--- src/rtl/scratch_mem_arbiter.sv ---
// Single-port arbiter for the histogram scratch memory: round-robin between the
// histogram RMW port and the read-only CDF port, plus a zeroing clear sequencer.
module scratch_mem_arbiter #(
    parameter int ADDR_W     = 16,
    parameter int DATA_W     = 128,
    parameter int HIST_WORDS = 64
) (
    input  logic              clock,
    input  logic              reset,
    input  logic              clear_start,
    output logic              clear_busy,
    output logic              clear_done,
    input  logic              hist_req,
    input  logic              hist_we,
    input  logic [ADDR_W-1:0] hist_addr,
    input  logic [DATA_W-1:0] hist_wdata,
    output logic              hist_gnt,
    output logic              hist_rvalid,
    output logic [DATA_W-1:0] hist_rdata,
    input  logic              cdf_req,
    input  logic [ADDR_W-1:0] cdf_addr,
    output logic              cdf_gnt,
    output logic              cdf_rvalid,
    output logic [DATA_W-1:0] cdf_rdata,
    output logic [ADDR_W-1:0] mem_addr,
    output logic              mem_we,
    output logic              mem_re,
    output logic [DATA_W-1:0] mem_wdata,
    input  logic [DATA_W-1:0] mem_rdata
);

    typedef enum logic {IDLE, CLEAR} state_t;

    localparam logic [1:0] TAG_NONE = 2'd0;
    localparam logic [1:0] TAG_HIST = 2'd1;
    localparam logic [1:0] TAG_CDF  = 2'd2;

    state_t            state;
    logic              rr_last;      // 1 = CDF was granted last, so hist wins the next tie
    logic [ADDR_W-1:0] clear_cnt;
    logic [1:0]        tag_p1;
    logic [1:0]        tag_p2;
    logic              arb_en;

    // A clear request in IDLE pre-empts any grant in the same cycle.
    assign arb_en   = reset && (state == IDLE) && !clear_start;
    assign hist_gnt = arb_en && hist_req && (!cdf_req || rr_last);
    assign cdf_gnt  = arb_en && cdf_req && (!hist_req || !rr_last);

    always_ff @(posedge clock) begin
        if (!reset) begin
            state       <= IDLE;
            rr_last     <= 1'b1;
            clear_cnt   <= '0;
            clear_busy  <= 1'b0;
            clear_done  <= 1'b0;
            mem_addr    <= '0;
            mem_we      <= 1'b0;
            mem_re      <= 1'b0;
            mem_wdata   <= '0;
            tag_p1      <= TAG_NONE;
            tag_p2      <= TAG_NONE;
            hist_rvalid <= 1'b0;
            hist_rdata  <= '0;
            cdf_rvalid  <= 1'b0;
            cdf_rdata   <= '0;
        end else begin
            // Stage p1 -> p2: owner tag follows mem_re while memory produces the data.
            mem_we     <= 1'b0;
            mem_re     <= 1'b0;
            clear_done <= 1'b0;
            tag_p1     <= TAG_NONE;
            tag_p2     <= tag_p1;

            // Stage p2 -> return: capture mem_rdata for whichever port owns it.
            hist_rvalid <= (tag_p2 == TAG_HIST);
            cdf_rvalid  <= (tag_p2 == TAG_CDF);
            if (tag_p2 == TAG_HIST) hist_rdata <= mem_rdata;
            if (tag_p2 == TAG_CDF)  cdf_rdata  <= mem_rdata;

            case (state)
                IDLE: begin
                    if (clear_start) begin
                        state      <= CLEAR;
                        clear_busy <= 1'b1;
                        clear_cnt  <= '0;
                    end else if (hist_gnt) begin
                        rr_last   <= 1'b0;
                        mem_addr  <= hist_addr;
                        mem_we    <= hist_we;
                        mem_re    <= !hist_we;
                        mem_wdata <= hist_wdata;
                        tag_p1    <= hist_we ? TAG_NONE : TAG_HIST;
                    end else if (cdf_gnt) begin
                        rr_last  <= 1'b1;
                        mem_addr <= cdf_addr;
                        mem_re   <= 1'b1;
                        tag_p1   <= TAG_CDF;
                    end
                end
                CLEAR: begin
                    mem_addr  <= clear_cnt;
                    mem_we    <= 1'b1;
                    mem_wdata <= '0;
                    if (clear_cnt == ADDR_W'(HIST_WORDS - 1)) begin
                        state      <= IDLE;
                        clear_busy <= 1'b0;
                        clear_done <= 1'b1;
                    end else begin
                        clear_cnt <= clear_cnt + 1'b1;
                    end
                end
                default: state <= IDLE;
            endcase
        end
    end

endmodule
--- config.mk ---
export PLATFORM = ihp-sg13g2
export DESIGN_NAME = scratch_mem_arbiter
export DESIGN_NICKNAME = d
export VERILOG_FILES = /design/src/rtl/scratch_mem_arbiter.sv
export SDC_FILE = /design/constraint.sdc
export NUM_CORES = 1
export LEC_CHECK = 0
export ABC_AREA = 1
export BUFFER_PORTS_ARGS = -buffer_cell sg13g2_buf_2
export CAP_MARGIN = 10
export CORE_MARGIN = 17
export CORE_UTILIZATION = 50
export CTS_CLUSTER_DIAMETER = 100
export DETAILED_ROUTE_END_ITERATION = 6
export PLACE_DENSITY = 0.79
export SYNTH_ARGS = -nofsm -noshare
export SYNTH_HDL_FRONTEND = slang
export SYNTH_SLANG_ARGS = --single-unit
--- constraint.sdc ---
create_clock -name clock -period 2.1 [get_ports clock]
set_input_delay 0.42 -clock clock [delete_from_list [all_inputs] [get_ports clock]]
set_output_delay 0.42 -clock clock [all_outputs]
set_load 0.005 [all_outputs]
==> impl_metrics.py, run 1 <==
metrics = {
    "finish": {
        "fin_nets": 3269,
        "drive_above_1_share_pct": 26.9,
        "final_util_pct": 70.9,
        "instances_no_fill": 2976,
        "syn2layout_area_growth_pct": 40.0,
        "fin_area_um2": 44600,
        "antenna_cells": 0,
    },
    "sta": {
        "totalNegativeSetupSlack_ns": 0,
        "drv_fanout": 0,
        "max_slew_margin_pct": 81.7,
        "worstMarginPinSlew_ns": 0.458,
        "min_period_ns": 1.74,
        "setup_ws_ns": 0.358,
        "setup_viol": 0,
        "finClkSkew_ns": 0.0121,
        "rsz0062_at_grt": "false",
        "hold_viol": 0,
        "slew_violations": 0,
        "clock.fmax_mhz": 574,
        "whs_ns": 0.239,
        "post-route-period-util_pct": 82.9,
    },
    "critical_path": {
        "worstRegToRegCells": 10,
        "path_buf_inv": 4,
        "cp-start-kind": "flip-flop",
        "r2r_slack_ns": 0.43,
        "crit_path_cell_trace": "inv_4, nand2b_2, nor2_2, nand2_2, inv_4, buf_1, buf_2",
        "critPathMaxFanout": 7,
        "cp_slowest_cell": "dfrbpq_1",
        "setup.worst_path.end_class": "primary output",
        "max_stage_delay_ns": 0.25,
        "critPathTopFamily": "buffers and inverters",
        "worstSetupPathType": "reg2out",
        "worstPathRequired_ns": 1.68,
        "r2r_end": "mem_wdata[55]",
        "worstReg2RegStart": "state",
        "arrival_ns": 1.32,
        "crit_top_cell": "inv_4",
    },
    "logic_synthesis": {
        "synthCells": 1697,
        "syn_area_um2": 31900,
        "yosysTopAreaCellShare_pct": 65.8,
        "yosys_warnings": 1,
        "yosys.cell_types.count": 28,
        "yosys.area.top_type": "dfrbpq_1",
        "synth.most_common_cell": "dfrbpq_1",
        "synthTopCellsByArea": "dfrbpq_1, a21oi_1, o21ai_1, a22oi_1, nor2_1",
        "ys_top_cells_by_count": "dfrbpq_1, a21oi_1, o21ai_1",
        "synth-seq-cells": 428,
        "ys_seq_area_share_pct": 65.8,
        "synthFlopType": "dfrbpq_1",
        "syn_avg_cell_area_um2": 18.8,
    },
    "cts": {
        "cts.hold.buffers_added": 0,
        "cts_setup_buffers": 0,
        "cts_made_buffers": 63,
        "clkLatencyLatePin_ns": 0.34,
        "cts_sinks": 428,
        "cts_tree": "done",
        "root_buffer": "buf_8",
        "clk_pin_slew_ns": 0.03,
        "ctsResizeCount": 0,
        "h-tree-depth": 3,
        "clock_path_buffers": 3,
    },
    "floorplanning": {
        "die_w_um": 286,
        "rows": 66,
        "core_um2": 62900,
        "initial_utilization_pct": 50.7,
        "die_area_um2": 82100,
        "die_y_um": 286,
        "tap_cells": 0,
        "io_pins": 702,
    },
    "drt": {
        "wl_metal3_mm": 42.9,
        "ant_nets": 0,
        "top_layer_used": "Metal5",
        "wl_metal4_mm": 2.97,
        "drt_wl_total_mm": 87.9,
        "drtIter0Drc": 1207,
        "avgViaCountPerCell": 5.53,
        "route.detailed.drc": 0,
        "wl_metal2_mm": 41.8,
        "wire_per_inst_um": 29.5,
        "firstDrtPassIters": 5,
        "dr_total_vias": 16459,
    },
    "grt": {
        "antenna_found_initial": 0,
        "first_global_vias": 16878,
        "grt_usage_pct": 13.4,
        "grt_start_max_net_pins": 9,
        "grt_overflow_total": 0,
        "grt_pass1_wl_mm": 127,
    },
    "min_path": {
        "hp-start": "hist_we",
        "worstHoldPathType": "in2reg",
        "holdPathStages": 2,
        "hold_end": "tag_p1[0]",
    },
    "power_and_ir_drop": {
        "ir_drop_mv": 6.99,
        "p_sw_share_pct": 15.8,
        "p_clk_share_pct": 34.6,
        "combPwrFrac_pct": 4.9,
        "power_frac_seq_pct": 60.5,
        "finalPower_mw": 18.8,
        "internal-power_mw": 15.8,
        "p_per_area_nw_per_um2": 420,
        "switchingPower_mw": 2.95,
        "cellLeakagePower_nw": 1460,
    },
    "placement": {
        "pre_cts_slack_ns": 0.219,
        "post_dp_cell_area_um2": 41800,
        "place_inst": 2910,
        "dp_hpwl_mm": 72.4,
        "gp_congestion": 0.663,
        "portBuffers": 701,
    },
    "status": {
        "status": "complete, no violations",
    },
    "run": {
        "drv_cap": 0,
    },
}
[power groups by stage]
stage / combinational (mW) / sequential (mW) / clock [mW]
2_1_floorplan: 0.420 / 11.4 / 0
3_3_place_gp: 0.863 / 11.4 / 0
3_5_place_dp: 0.888 / 11.4 / 0
4_1_cts: 0.895 / 11.3 / 6.50
5_1_grt: 1.02 / 11.3 / 6.81
6_report: 0.924 / 11.3 / 6.49
[worst max-delay path by stage]
stage / cells past startpoint / startpoint / slack (ns) / end
2_1_floorplan: 6 / reset / 0.73 / hist_gnt
3_3_place_gp: 12 / reset / 0.33 / mem_wdata[106]
3_5_place_dp: 12 / reset / 0.22 / mem_wdata[72]
4_1_cts: 7 / state / 0.35 / hist_gnt
5_1_grt: 7 / state / 0.24 / hist_gnt
6_report: 7 / state / 0.36 / hist_gnt
[routing by layer]
metal | track usage, % | vias up
Metal2 | 30.5 | 7659
Metal1 | - | 8305
Metal4 | 0.172 | 6
Metal3 | 23.3 | 489
Metal5 | 0.0716 | -
[flip-flops by register name, summed over array words and instances (netlist names), 2 cells and up]
name,flops
tag_p1,2
mem_wdata,128
hist_rdata,128
tag_p2,2
mem_addr,16
cdf_rdata,128
clear_cnt,16
[cell usage in the layout (no fill, tap or decap), drive strengths merged]
master | netlist | final
dfrbpq | 428 | 428
tiehi | 1 | 428
a21oi | 291 | 291
a221oi | 1 | 1
nand2 | 50 | 50
nand3 | 4 | 4
nand2b | 2 | 2
nor3 | 6 | 6
nor2b | 4 | 4
inv | 166 | 167
nor2 | 145 | 145
nand3b | 1 | 1
buf | 148 | 999
a22oi | 138 | 138
mux2 | 4 | 4
o21ai | 291 | 291
xnor2 | 11 | 11
and2 | 1 | 1
nand4 | 5 | 5
[area by class of cell]
type	count	area [µm²]
Fill cell	2762	18300
Timing Repair Buffer	934	8140
Clock buffer	65	2750
Tie cell	428	3110
Inverter	166	918
Multi-Input combinational cell	954	8710
Clock inverter	1	10.9
Sequential cell	428	21000
[logic make-up after synthesis]
logic type / synth area share [%]
xor gates and xnor gates: 0.501
and+or+nand+nor: 5.27
muxes: 0.228
buffers and inverters: 6.86
other: 0.0228
DFF: 65.8
AOI/OAI and AO/OA: 21.3
(Power assumes the default switching activity.)
==> run 2, diff against run 1 <==
--- a/config.mk
+++ b/config.mk
@@ -5,14 +5,14 @@
 export SDC_FILE = /design/constraint.sdc
 export NUM_CORES = 1
 export LEC_CHECK = 0
-export ABC_AREA = 1
+export ABC_AREA = 0
 export BUFFER_PORTS_ARGS = -buffer_cell sg13g2_buf_2
 export CAP_MARGIN = 10
 export CORE_MARGIN = 17
 export CORE_UTILIZATION = 50
 export CTS_CLUSTER_DIAMETER = 100
 export DETAILED_ROUTE_END_ITERATION = 6
-export PLACE_DENSITY = 0.79
+export PLACE_DENSITY = 0.78
 export SYNTH_ARGS = -nofsm -noshare
 export SYNTH_HDL_FRONTEND = slang
 export SYNTH_SLANG_ARGS = --single-unit
==> constraint.sdc (replaced) <==
create_clock -name clock -period 1.66 [get_ports clock]
set_input_delay 0.332 -clock clock [delete_from_list [all_inputs] [get_ports clock]]
set_output_delay 0.332 -clock clock [all_outputs]
set_load 0.005 [all_outputs]
==> impl_metrics.py, run 2 <==
metrics = {
    "sta": {
        "whs_ns": 0.143,
        "clock.fmax_mhz": 642,
        "worstMarginPinSlew_ns": 0.421,
        "setup_viol": 0,
        "slew_violations": 0,
        "drv_fanout": 0,
        "post-route-period-util_pct": 93.9,
        "hold_viol": 0,
        "finClkSkew_ns": 0.00989,
        "min_period_ns": 1.56,
        "max_slew_margin_pct": 83.2,
    },
    "drt": {
        "dr_total_vias": 17392,
        "drtIter0Drc": 1136,
        "wl_metal4_mm": 3.18,
        "ant_nets": 0,
        "wire_per_inst_um": 27.9,
        "firstDrtPassIters": 5,
        "avgViaCountPerCell": 5.38,
        "wl_metal2_mm": 43.6,
        "drt_wl_total_mm": 90.1,
        "route.detailed.drc": 0,
        "wl_metal3_mm": 43.1,
    },
    "critical_path": {
        "worstPathRequired_ns": 1.33,
        "worstSetupPathType": "reg2out",
        "cp_slowest_cell": "dfrbpq_1",
        "max_stage_delay_ns": 0.24,
        "path_buf_inv": 3,
        "critPathMaxFanout": 7,
        "cp-start-kind": "flip-flop",
        "worstRegToRegCells": 9,
        "critPathTopFamily": "buffers and inverters",
        "arrival_ns": 1.23,
        "crit_path_cell_trace": "nor2_1, nand4_1, inv_2, buf_4, buf_2",
        "worst-path-stages": 5,
        "setup.worst_path.end_class": "primary output",
    },
    "floorplanning": {
        "tap_cells": 0,
        "die_w_um": 293,
        "io_pins": 702,
        "die_area_um2": 85900,
        "core_um2": 66500,
        "die_y_um": 293,
        "initial_utilization_pct": 50.5,
        "rows": 68,
    },
    "finish": {
        "final_common_cell": "buf_2",
        "fin_nets": 3527,
        "syn2layout_area_growth_pct": 38.3,
        "fillers": 3096,
        "instances_no_fill": 3234,
        "drive_above_1_share_pct": 24.6,
        "final_cell_mix": "buf_2, nand2_1, dfrbpq_1, tiehi, a21oi_1",
        "antenna_cells": 0,
        "largestRegisters": "cdf_rdata x128, hist_rdata x128, mem_wdata x128",
        "fin_area_um2": 46400,
    },
    "grt": {
        "first_global_vias": 17842,
        "grt_start_max_net_pins": 9,
        "grt_pass1_wl_mm": 131,
        "grt_usage_pct": 13.1,
        "antenna_found_initial": 0,
        "grt_overflow_total": 0,
    },
    "power_and_ir_drop": {
        "cellLeakagePower_nw": 1550,
        "finalPower_mw": 23.5,
        "ir_drop_mv": 8.61,
        "p_per_area_nw_per_um2": 507,
    },
    "logic_synthesis": {
        "synth-seq-cells": 428,
        "ys_seq_area_share_pct": 62.5,
        "yosys_warnings": 1,
        "yosysTopAreaCellShare_pct": 62.5,
        "synthFlopType": "dfrbpq_1",
        "yosys.cell_types.count": 30,
        "synthTopCellsByArea": "dfrbpq_1, nand2_1, a21oi_1, nand2b_1, buf_1",
        "syn_area_um2": 33600,
        "syn_avg_cell_area_um2": 17.3,
        "synth.most_common_cell": "nand2_1",
        "yosys.area.top_type": "dfrbpq_1",
        "synthCells": 1942,
        "ys_top_cells_by_count": "nand2_1, dfrbpq_1, a21oi_1",
    },
    "cts": {
        "clkLatencyLatePin_ns": 0.35,
        "h-tree-depth": 3,
        "cts.hold.buffers_added": 0,
        "cts_made_buffers": 63,
        "cts_sinks": 428,
        "clk_pin_slew_ns": 0.03,
        "root_buffer": "buf_8",
        "cts_tree": "done",
        "clock_path_buffers": 3,
    },
    "min_path": {
        "worstHoldPathType": "in2reg",
        "holdPathStages": 2,
    },
    "placement": {
        "portBuffers": 701,
        "post_dp_cell_area_um2": 43600,
        "place_inst": 3167,
        "dp_hpwl_mm": 74.9,
        "gp_congestion": 0.637,
    },
    "status": {
        "status": "complete, no violations",
    },
    "run": {
        "drv_cap": 0,
    },
}
## run 2: cell count changes after synthesis, sizes merged, moves of 5 or more
cell    previous run  this run
inv              166        49
nand3              4        81
a21oi            291       357
nand2             50       542
nor4               0         5
and2               1         6
a21o               0        17
xnor2             11         0
nand2b             2       136
buf              148       159
nor3               6        35
nor2             145        31
a22oi            138         8
o21ai            291        65
## run 2: timing repair
action	4_1_cts	5_1_grt
endpoints found under the setup margin	0	1
hold endpoints to repair	0	0
setup buffers	0	1
gates resized for setup	0	1
## run 2: kinds of logic (layout without fill, tap and decap cells)
group	after synthesis	in the layout	share of synthesized area, %
AND/OR/NAND/NOR	855	855	20.2
AO/OA/AOI/OAI	448	448	12.4
flip-flops	428	428	62.5
buffers and inverters	208	1073	4.88
other	1	428	0.0216
XOR/XNOR	1	1	0.0433
multiplexers	1	1	0.0541
## run 2: path summary, 6_finish.rpt
kind	start	to	slack [ns]
setup reg to reg	state	mem_wdata[30]	0.18
hold reg to reg	tag_p1[0]	tag_p2[0]	0.26
hold / removal	hist_we	tag_p1[0]	0.14
setup / recovery	state	hist_gnt	0.10
## run 2: metrics by stage
step,setup slack [ns],setup TNS [ns],utilization [%]
4_1_cts,0.0480,0,69.8
2_1_floorplan,0.365,0,-
3_3_place_gp,0.188,0,65.6
6_report,0.101,0,69.8
3_5_place_dp,0.108,0,65.6
5_1_grt,-0.0407,-0.0461,69.8
## run 2: layout make-up
class / instances / area [µm²] / area share (%)
timing repair buffer: 958 / 8370 / 18.0
clock inverter: 1 / 10.9 / 0.0235
multi-input combinational: 1305 / 10900 / 23.6
tie: 428 / 3110 / 6.69
inverter: 49 / 270 / 0.582
sequential: 428 / 21000 / 45.2
clock buffer: 65 / 2750 / 5.93
## run 2: per-layer routing
layer / up-vias / track usage [%] / part of all wire, %
Metal5: - / 0.145 / 0.37
Metal4: 12 / 0.254 / 3.5
Metal3: 476 / 22.3 / 48
Metal2: 8008 / 30.4 / 48
Metal1: 8896 / - / -
## run 2: worst reg2reg max path: stages (launching register included)
cell and delay (ns):
dfrbpq_1 0.26, nor2_1 0.10, nand4_1 0.08, buf_1 0.08
buf_2 0.12, buf_2 0.14, buf_2 0.13, buf_1 0.17
nand3_1 0.14, a21oi_1 0.11
## run 2: power by group
part	internal [mW]	switching [mW]	total (mW)
sequential	14.2	0.0732	14.3
clock	5.27	2.94	8.21
combinational	0.434	0.636	1.07
